===== src/rtl/inst_fetcher_pkg.sv =====
`default_nettype none
// +------------------------------------------------------------------+
// | inst_fetcher_pkg                                                 |
// | Shared widths, strobe levels and fetch FSM encodings.            |
// | Revision: 1.0                                                    |
// +------------------------------------------------------------------+
package inst_fetcher_pkg;

  localparam int INSTRUCTION_WIDTH = 32;
  localparam int ADDRESS_WIDTH     = 32;

  localparam logic ENABLE  = 1'b1;
  localparam logic DISABLE = 1'b0;

  localparam logic [ADDRESS_WIDTH-1:0] NULL = '0;

  localparam logic [0:0] IDLE     = 1'b0;
  localparam logic [0:0] WAIT_MEM = 1'b1;

  function automatic logic [ADDRESS_WIDTH-1:0] next_pc(input logic [ADDRESS_WIDTH-1:0] pc);
    return pc + 32'd4;
  endfunction

endpackage
`default_nettype wire


===== src/rtl/inst_fetcher_if.sv =====
`default_nettype none
// +------------------------------------------------------------------+
// | inst_fetcher_if                                                  |
// | Instruction-queue push port and memory-controller fetch port.    |
// | Revision: 1.0                                                    |
// +------------------------------------------------------------------+
interface inst_fetcher_if;
  import inst_fetcher_pkg::*;

  logic                         iq_rdy_in;
  logic                         iq_en_out;
  logic [INSTRUCTION_WIDTH-1:0] iq_inst_out;
  logic [ADDRESS_WIDTH-1:0]     iq_pc_out;

  logic                         mem_req_out;
  logic [ADDRESS_WIDTH-1:0]     mem_addr_out;
  logic                         mem_done_in;
  logic [INSTRUCTION_WIDTH-1:0] mem_inst_in;

  modport master (
    input  iq_rdy_in,
    output iq_en_out,
    output iq_inst_out,
    output iq_pc_out,
    output mem_req_out,
    output mem_addr_out,
    input  mem_done_in,
    input  mem_inst_in
  );

  modport slave (
    output iq_rdy_in,
    input  iq_en_out,
    input  iq_inst_out,
    input  iq_pc_out,
    input  mem_req_out,
    input  mem_addr_out,
    output mem_done_in,
    output mem_inst_in
  );

endinterface
`default_nettype wire


===== src/rtl/inst_fetcher_icache_dm.sv =====
`default_nettype none
// +------------------------------------------------------------------+
// | icache_dm                                                        |
// | Direct-mapped one-word-per-line cache, combinational lookup.     |
// | Revision: 1.0                                                    |
// +------------------------------------------------------------------+
module icache_dm
  import inst_fetcher_pkg::*;
#(
  parameter int IDX_W = 6
) (
  input  wire logic                         clk_in,
  input  wire logic                         rst_in,
  input  wire logic [ADDRESS_WIDTH-3:0]     i_rd_waddr,
  output logic                              o_hit,
  output logic [INSTRUCTION_WIDTH-1:0]      o_rd_word,
  input  wire logic                         i_wr_en,
  input  wire logic [ADDRESS_WIDTH-3:0]     i_wr_waddr,
  input  wire logic [INSTRUCTION_WIDTH-1:0] i_wr_word
);

  localparam int LINES = 2 ** IDX_W;
  localparam int TAG_W = ADDRESS_WIDTH - 2 - IDX_W;

  logic [LINES-1:0]             r_valid;
  logic [TAG_W-1:0]             r_tag  [LINES];
  logic [INSTRUCTION_WIDTH-1:0] r_data [LINES];

  logic [IDX_W-1:0] w_rd_idx;
  logic [TAG_W-1:0] w_rd_tag;
  logic [IDX_W-1:0] w_wr_idx;
  logic [TAG_W-1:0] w_wr_tag;

  assign w_rd_idx = i_rd_waddr[IDX_W-1:0];
  assign w_rd_tag = i_rd_waddr[ADDRESS_WIDTH-3:IDX_W];
  assign w_wr_idx = i_wr_waddr[IDX_W-1:0];
  assign w_wr_tag = i_wr_waddr[ADDRESS_WIDTH-3:IDX_W];

  assign o_hit     = r_valid[w_rd_idx] && (r_tag[w_rd_idx] == w_rd_tag);
  assign o_rd_word = r_data[w_rd_idx];

  always_ff @(posedge clk_in or posedge rst_in) begin
    if (rst_in) begin
      r_valid <= '0;
    end else if (i_wr_en) begin
      r_valid[w_wr_idx] <= ENABLE;
    end
  end

  // Tag and data need no reset: they are qualified by r_valid.
  always_ff @(posedge clk_in) begin
    if (i_wr_en) begin
      r_tag[w_wr_idx]  <= w_wr_tag;
      r_data[w_wr_idx] <= i_wr_word;
    end
  end

endmodule
`default_nettype wire


===== src/rtl/inst_fetcher.sv =====
`default_nettype none
// +------------------------------------------------------------------+
// | inst_fetcher                                                     |
// | Fetch FSM: PC+4 prediction, icache lookup, miss fill, IQ push.   |
// | Revision: 1.0                                                    |
// +------------------------------------------------------------------+
module inst_fetcher
  import inst_fetcher_pkg::*;
#(
  parameter int                       ICACHE_IDX_W = 6,
  parameter logic [ADDRESS_WIDTH-1:0] RESET_PC     = 32'h0
) (
  input  wire logic                     clk_in,
  input  wire logic                     rst_in,
  input  wire logic                     rdy_in,
  input  wire logic                     rob_flush_in,
  input  wire logic [ADDRESS_WIDTH-1:0] rob_target_pc_in,
  inst_fetcher_if.master                fetch_bus
);

  logic [ADDRESS_WIDTH-1:0]     r_pc;
  logic [0:0]                   r_state;
  logic                         r_discard;
  logic                         r_iq_en;
  logic [INSTRUCTION_WIDTH-1:0] r_iq_inst;
  logic [ADDRESS_WIDTH-1:0]     r_iq_pc;
  logic                         r_mem_req;
  logic [ADDRESS_WIDTH-1:0]     r_mem_addr;

  logic                         w_hit;
  logic [INSTRUCTION_WIDTH-1:0] w_word;
  logic                         w_fill;

  // A completion only counts while the controller is not stalled.
  assign w_fill = rdy_in && (r_state == WAIT_MEM) && fetch_bus.mem_done_in;

  icache_dm #(
    .IDX_W (ICACHE_IDX_W)
  ) u_icache (
    .clk_in     (clk_in),
    .rst_in     (rst_in),
    .i_rd_waddr (r_pc[ADDRESS_WIDTH-1:2]),
    .o_hit      (w_hit),
    .o_rd_word  (w_word),
    .i_wr_en    (w_fill),
    .i_wr_waddr (r_mem_addr[ADDRESS_WIDTH-1:2]),
    .i_wr_word  (fetch_bus.mem_inst_in)
  );

  always_ff @(posedge clk_in or posedge rst_in) begin
    if (rst_in) begin
      r_pc       <= RESET_PC;
      r_state    <= IDLE;
      r_discard  <= DISABLE;
      r_iq_en    <= DISABLE;
      r_iq_inst  <= NULL;
      r_iq_pc    <= NULL;
      r_mem_req  <= DISABLE;
      r_mem_addr <= NULL;
    end else begin
      r_iq_en <= DISABLE;
      if (rdy_in) begin
        case (r_state)
          IDLE: begin
            if (rob_flush_in) begin
              r_pc <= rob_target_pc_in;
            end else if (w_hit) begin
              if (fetch_bus.iq_rdy_in) begin
                r_iq_en   <= ENABLE;
                r_iq_inst <= w_word;
                r_iq_pc   <= r_pc;
                r_pc      <= next_pc(r_pc);
              end
            end else begin
              // Misses prefetch into the cache even when the queue is full.
              r_mem_req  <= ENABLE;
              r_mem_addr <= r_pc;
              r_state    <= WAIT_MEM;
            end
          end
          WAIT_MEM: begin
            if (fetch_bus.mem_done_in) begin
              r_mem_req <= DISABLE;
              r_discard <= DISABLE;
              r_state   <= IDLE;
            end else if (rob_flush_in) begin
              r_discard <= ENABLE;
            end
            if (rob_flush_in) begin
              r_pc <= rob_target_pc_in;
            end
          end
          default: r_state <= IDLE;
        endcase
      end
    end
  end

  assign fetch_bus.iq_en_out    = r_iq_en;
  assign fetch_bus.iq_inst_out  = r_iq_inst;
  assign fetch_bus.iq_pc_out    = r_iq_pc;
  assign fetch_bus.mem_req_out  = r_mem_req;
  assign fetch_bus.mem_addr_out = r_mem_addr;

  // A stale in-flight fetch can only exist while the request is outstanding.
  a_discard_in_wait: assert property (@(posedge clk_in) disable iff (rst_in)
    r_discard |-> (r_state == WAIT_MEM));

endmodule
`default_nettype wire


===== src/flat_wrapper.sv =====
// flat-port wrapper written by rule: the top's interface ports become plain ports
module inst_fetcher_flat import inst_fetcher_pkg::*;
#(
  parameter int                       ICACHE_IDX_W = 6,
  parameter logic [ADDRESS_WIDTH-1:0] RESET_PC     = 32'h0
)
  (clk_in, rst_in, rdy_in, rob_flush_in, rob_target_pc_in, fetch_bus_iq_rdy_in, fetch_bus_iq_en_out, fetch_bus_iq_inst_out, fetch_bus_iq_pc_out, fetch_bus_mem_req_out, fetch_bus_mem_addr_out, fetch_bus_mem_done_in, fetch_bus_mem_inst_in);
  inst_fetcher_if fetch_bus_i ();
  input  wire logic clk_in;
  input  wire logic rst_in;
  input  wire logic rdy_in;
  input  wire logic rob_flush_in;
  input  wire logic [ADDRESS_WIDTH-1:0] rob_target_pc_in;
  input wire logic [$bits(fetch_bus_i.iq_rdy_in)-1:0] fetch_bus_iq_rdy_in;
  output wire logic [$bits(fetch_bus_i.iq_en_out)-1:0] fetch_bus_iq_en_out;
  output wire logic [$bits(fetch_bus_i.iq_inst_out)-1:0] fetch_bus_iq_inst_out;
  output wire logic [$bits(fetch_bus_i.iq_pc_out)-1:0] fetch_bus_iq_pc_out;
  output wire logic [$bits(fetch_bus_i.mem_req_out)-1:0] fetch_bus_mem_req_out;
  output wire logic [$bits(fetch_bus_i.mem_addr_out)-1:0] fetch_bus_mem_addr_out;
  input wire logic [$bits(fetch_bus_i.mem_done_in)-1:0] fetch_bus_mem_done_in;
  input wire logic [$bits(fetch_bus_i.mem_inst_in)-1:0] fetch_bus_mem_inst_in;
  assign fetch_bus_i.iq_rdy_in = fetch_bus_iq_rdy_in;
  assign fetch_bus_iq_en_out = fetch_bus_i.iq_en_out;
  assign fetch_bus_iq_inst_out = fetch_bus_i.iq_inst_out;
  assign fetch_bus_iq_pc_out = fetch_bus_i.iq_pc_out;
  assign fetch_bus_mem_req_out = fetch_bus_i.mem_req_out;
  assign fetch_bus_mem_addr_out = fetch_bus_i.mem_addr_out;
  assign fetch_bus_i.mem_done_in = fetch_bus_mem_done_in;
  assign fetch_bus_i.mem_inst_in = fetch_bus_mem_inst_in;
  inst_fetcher #(.ICACHE_IDX_W(ICACHE_IDX_W), .RESET_PC(RESET_PC)) u_core (.clk_in(clk_in), .rst_in(rst_in), .rdy_in(rdy_in), .rob_flush_in(rob_flush_in), .rob_target_pc_in(rob_target_pc_in), .fetch_bus(fetch_bus_i));
endmodule

===== config.mk =====
export PLATFORM = ihp-sg13g2
export DESIGN_NAME = inst_fetcher_flat
export DESIGN_NICKNAME = d
export VERILOG_FILES = /design/src/rtl/inst_fetcher_pkg.sv /design/src/rtl/inst_fetcher_if.sv /design/src/rtl/inst_fetcher_icache_dm.sv /design/src/rtl/inst_fetcher.sv /design/src/flat_wrapper.sv
export SDC_FILE = /design/constraint.sdc
export NUM_CORES = 2
export LEC_CHECK = 0
export ABC_AREA = 1
export BUFFER_PORTS_ARGS = -buffer_cell sg13g2_buf_2
export CORE_AREA = 20 20 590 1161
export DETAILED_ROUTE_END_ITERATION = 6
export DIE_AREA = 0 0 610 1181
export MAX_ROUTING_LAYER = Metal4
export PLACE_DENSITY = 0.68
export SYNTH_ARGS = -nofsm -noshare
export SYNTH_HDL_FRONTEND = slang
export SYNTH_SLANG_ARGS = --single-unit

===== constraint.sdc =====
create_clock -name clk_in -period 5.45 [get_ports clk_in]
set_input_delay 0.545 -clock clk_in [delete_from_list [all_inputs] [get_ports clk_in]]
set_output_delay 0.545 -clock clk_in [all_outputs]
set_load 0.02 [all_outputs]

==> metrics <==
clk buf depth=4; clock latency on the worst-skew pair=0.54 ns; GR Util All Layers=23.1%; register area share after synthesis=a little under three fifths; Crit-path slowest cell=nand2_1; Num CTS Buffers=610; first-pass GRT wire length=between 1000000 and 1500000 µm; Synth area leader=dfrbpq_1; Worst-Margin Slew=between 1 and 1.5 ns; total grt overflow=0; final std cells w/o fill=about 26000; I/O pin total=168; CP startpoint kind=flip-flop; RSZ-0062 raised after global routing=false; Yosys warning total=1; HPWL after DPL=approximately 770000 µm; clk sinks=3779; Final setup viols=0; internal power=between 0.06 and 0.07 W; min-delay worst type=reg -> reg; Gate power share=between 10% and 20%; Synth Register Bits=approximately 3800; sw frac=23.5%; Sw Pwr=between 0.015 and 0.02 W; top cell type's share of synthesized area=about 57%; violated checks=fanout limit; Iter 0 DRT Violations=around 17000; critical path arrival=5.43 ns; initial antenna violation count=54; Final period util=93.9%; endpoints failing hold=0; Commonest cells post-synth=nand2_1 (5207), o21ai_1 (4258), dfrbpq_1 (3779); CTS tree=built; Setup Skew=0.0329 ns; Final Critical Period=~5.1 ns; Starting Density=roughly 50%; Area contributors post-synth=dfrbpq_1 (57%), o21ai_1 (12%), nand2_1 (12%); Inst Count DP=24900; Via-to-Cell Ratio=6.66; Unique masters post-synth=33; Die W=610 µm; most common cell in the netlist=nand2_1; Tapcells=0; pwr dens=~220 mW/mm²; routed len/inst=roughly 38 µm; clk root buf=buf_16; NumNets Final=between 20000 and 30000; Worst Setup Slack, final=between 0.3 and 0.4 ns; antenna viol nets, final=0; Worst EP required=5.77 ns; Core Region=0.648 mm²; largest net degree at the start of global routing=17; maxcap violations=0; vias in the first global route=between 150k and 200k; status=finished, violations left; Hold Slack=~0.28 ns; # port buffers=between 150 and 200; nature of the critical path endpoint=flip-flop; sequential share of power=between 50% and 60%; dpl ws=-0.142 ns; Synth Instances=between 20000 and 25000; Clk pwr share=a little under a third; Max Slew Vio Count=0; max frequency=0.195 GHz; Placement Rows=301; Max VDD drop=between 0.03 and 0.04 V; crit path kind=reg -> reg; syn avg cell area=approximately 16 µm²; drc violations=0; Slew headroom=between 40 and 50%; share of post-route cells with drive strength above 1=just over 4%; Primary FF master, synth=dfrbpq_1; CTS clk-pin slew, worst paths=roughly 0.03 ns; Pleak=18400 nW; crit-path max FO=8; drt pass-1 iters=6; Die H=around 1200 µm; Post-Route WL=984000 µm; synthesized area=0.323 mm²; Die ar.=between 0.7 and 0.8 mm²; cell mode on critical path=buf_1; crit-path max cell delay=roughly 0.52 ns; DR vias=170000; max-fanout violation count=11; gp weighted congestion=approximately 0.68; Layout area overhead=19.5%; H-tree Lvls=7; total setup buffers inserted after CTS=0; Final Util=between 50% and 60%
## timing repair
item                                   CTS  global route
setup endpoints to repair                2             6
resized for setup                        2             4
hold buffers                            33             3
pin swaps                                0             2
endpoints found under the hold margin   41             3
## metal layers
layer | vias to the layer above | part of all wire, % | global-route usage (%) | wire length (µm)
Metal5 | - | 0 | - | 0
Metal4 | 0 | 14 | 3.75 | 135000
Metal3 | 10900 | 38 | 23.0 | 375000
Metal1 | 77500 | - | - | -
Metal2 | 82000 | 48 | 42.7 | 473000
## final timing paths
path                       cells past startpoint                           endpoint  slack [ns]                  startpoint
hold / removal                                 1         u_core.u_icache.r_valid[4]        0.28  u_core.u_icache.r_valid[4]
setup reg to reg                              25                     u_core.r_pc[6]        0.33              u_core.r_pc[4]
setup / recovery                              25                     u_core.r_pc[6]        0.33              u_core.r_pc[4]
max in group asynchronous                      7     u_core.fetch_bus.iq_pc_out[20]        3.69                      rst_in
min in group asynchronous                      3  u_core.fetch_bus.mem_addr_out[31]        0.78                      rst_in
hold reg to reg                                1         u_core.u_icache.r_valid[4]        0.28  u_core.u_icache.r_valid[4]
## area by class of cell
type	count	area, µm²
diodes	11	59.9
clock buffers	650	29500
fillers	34300	262000
inverters	664	3620
multi-input cells	13700	117000
flip-flops and latches	3779	185000
tie cells	3584	26000
repair buffers	3162	24400
## through the flow
step                area (µm²)  power, W  setup TNS [ns]
finish                  386000    0.0845               0
detailed placement      356000    0.0580          -0.225
global placement        356000    0.0578          -0.150
global route            386000    0.0867               0
floorplan               349000    0.0527               0
CTS                     386000    0.0839               0
## worst max-delay path: cells and delay by family (launching register included)
family                    cells  cell delay [ns]
buffers and inverters        10             2.25
AOI/OAI and AO/OA             1             0.32
and+or+nand+nor              13             1.90
DFF                           1             0.28
xor gates and xnor gates      1             0.10
## power by group through the flow
stage	logic, W	clock network, W	registers [W]
floorplan	0.00793	0	0.0448
global placement	0.0124	0	0.0454
detailed placement	0.0125	0	0.0455
CTS	0.0127	0.0261	0.0452
global route	0.0141	0.0271	0.0454
finish	0.0129	0.0263	0.0452
## registers in the layout, indices dropped and copies added, names as in the netlist
| signal | count |
|---|---|
| u_core.fetch_bus.iq_en_out | 1 |
| u_core.fetch_bus.iq_inst_out | 32 |
| u_core.u_icache.r_data | 2048 |
| u_core.fetch_bus.iq_pc_out | 32 |
| u_core.u_icache.r_tag | 1536 |
| u_core.r_state | 1 |
| u_core.fetch_bus.mem_req_out | 1 |
| u_core.fetch_bus.mem_addr_out | 32 |
| u_core.u_icache.r_valid | 64 |
| u_core.r_pc | 32 |
## kinds of logic after synthesis
group | synth area share [%]
compound gates | 16.4
flops | 57.3
buf+inv | 6.34
simple gates | 19.2
other cells | 0.00225
mux | 0.652
xor+xnor | 0.0135
## cell usage in the layout (no fill, tap or decap), types with 311 or more instances in the layout
cell / netlist / routed
nand2_1: 5207 / 5207
o21ai_1: 4258 / 4258
dfrbpq_1: 3779 / 3779
tiehi: 1 / 3584
buf_1: 1595 / 2747
nand3_1: 1001 / 1001
a21oi_1: 945 / 943
inv_1: 660 / 660
buf_16: 1 / 650
nand2b_1: 636 / 636
nor2_1: 550 / 547
buf_2: 236 / 321
a22oi_1: 311 / 311
No activity file was read; power rests on OpenSTA's default activity.
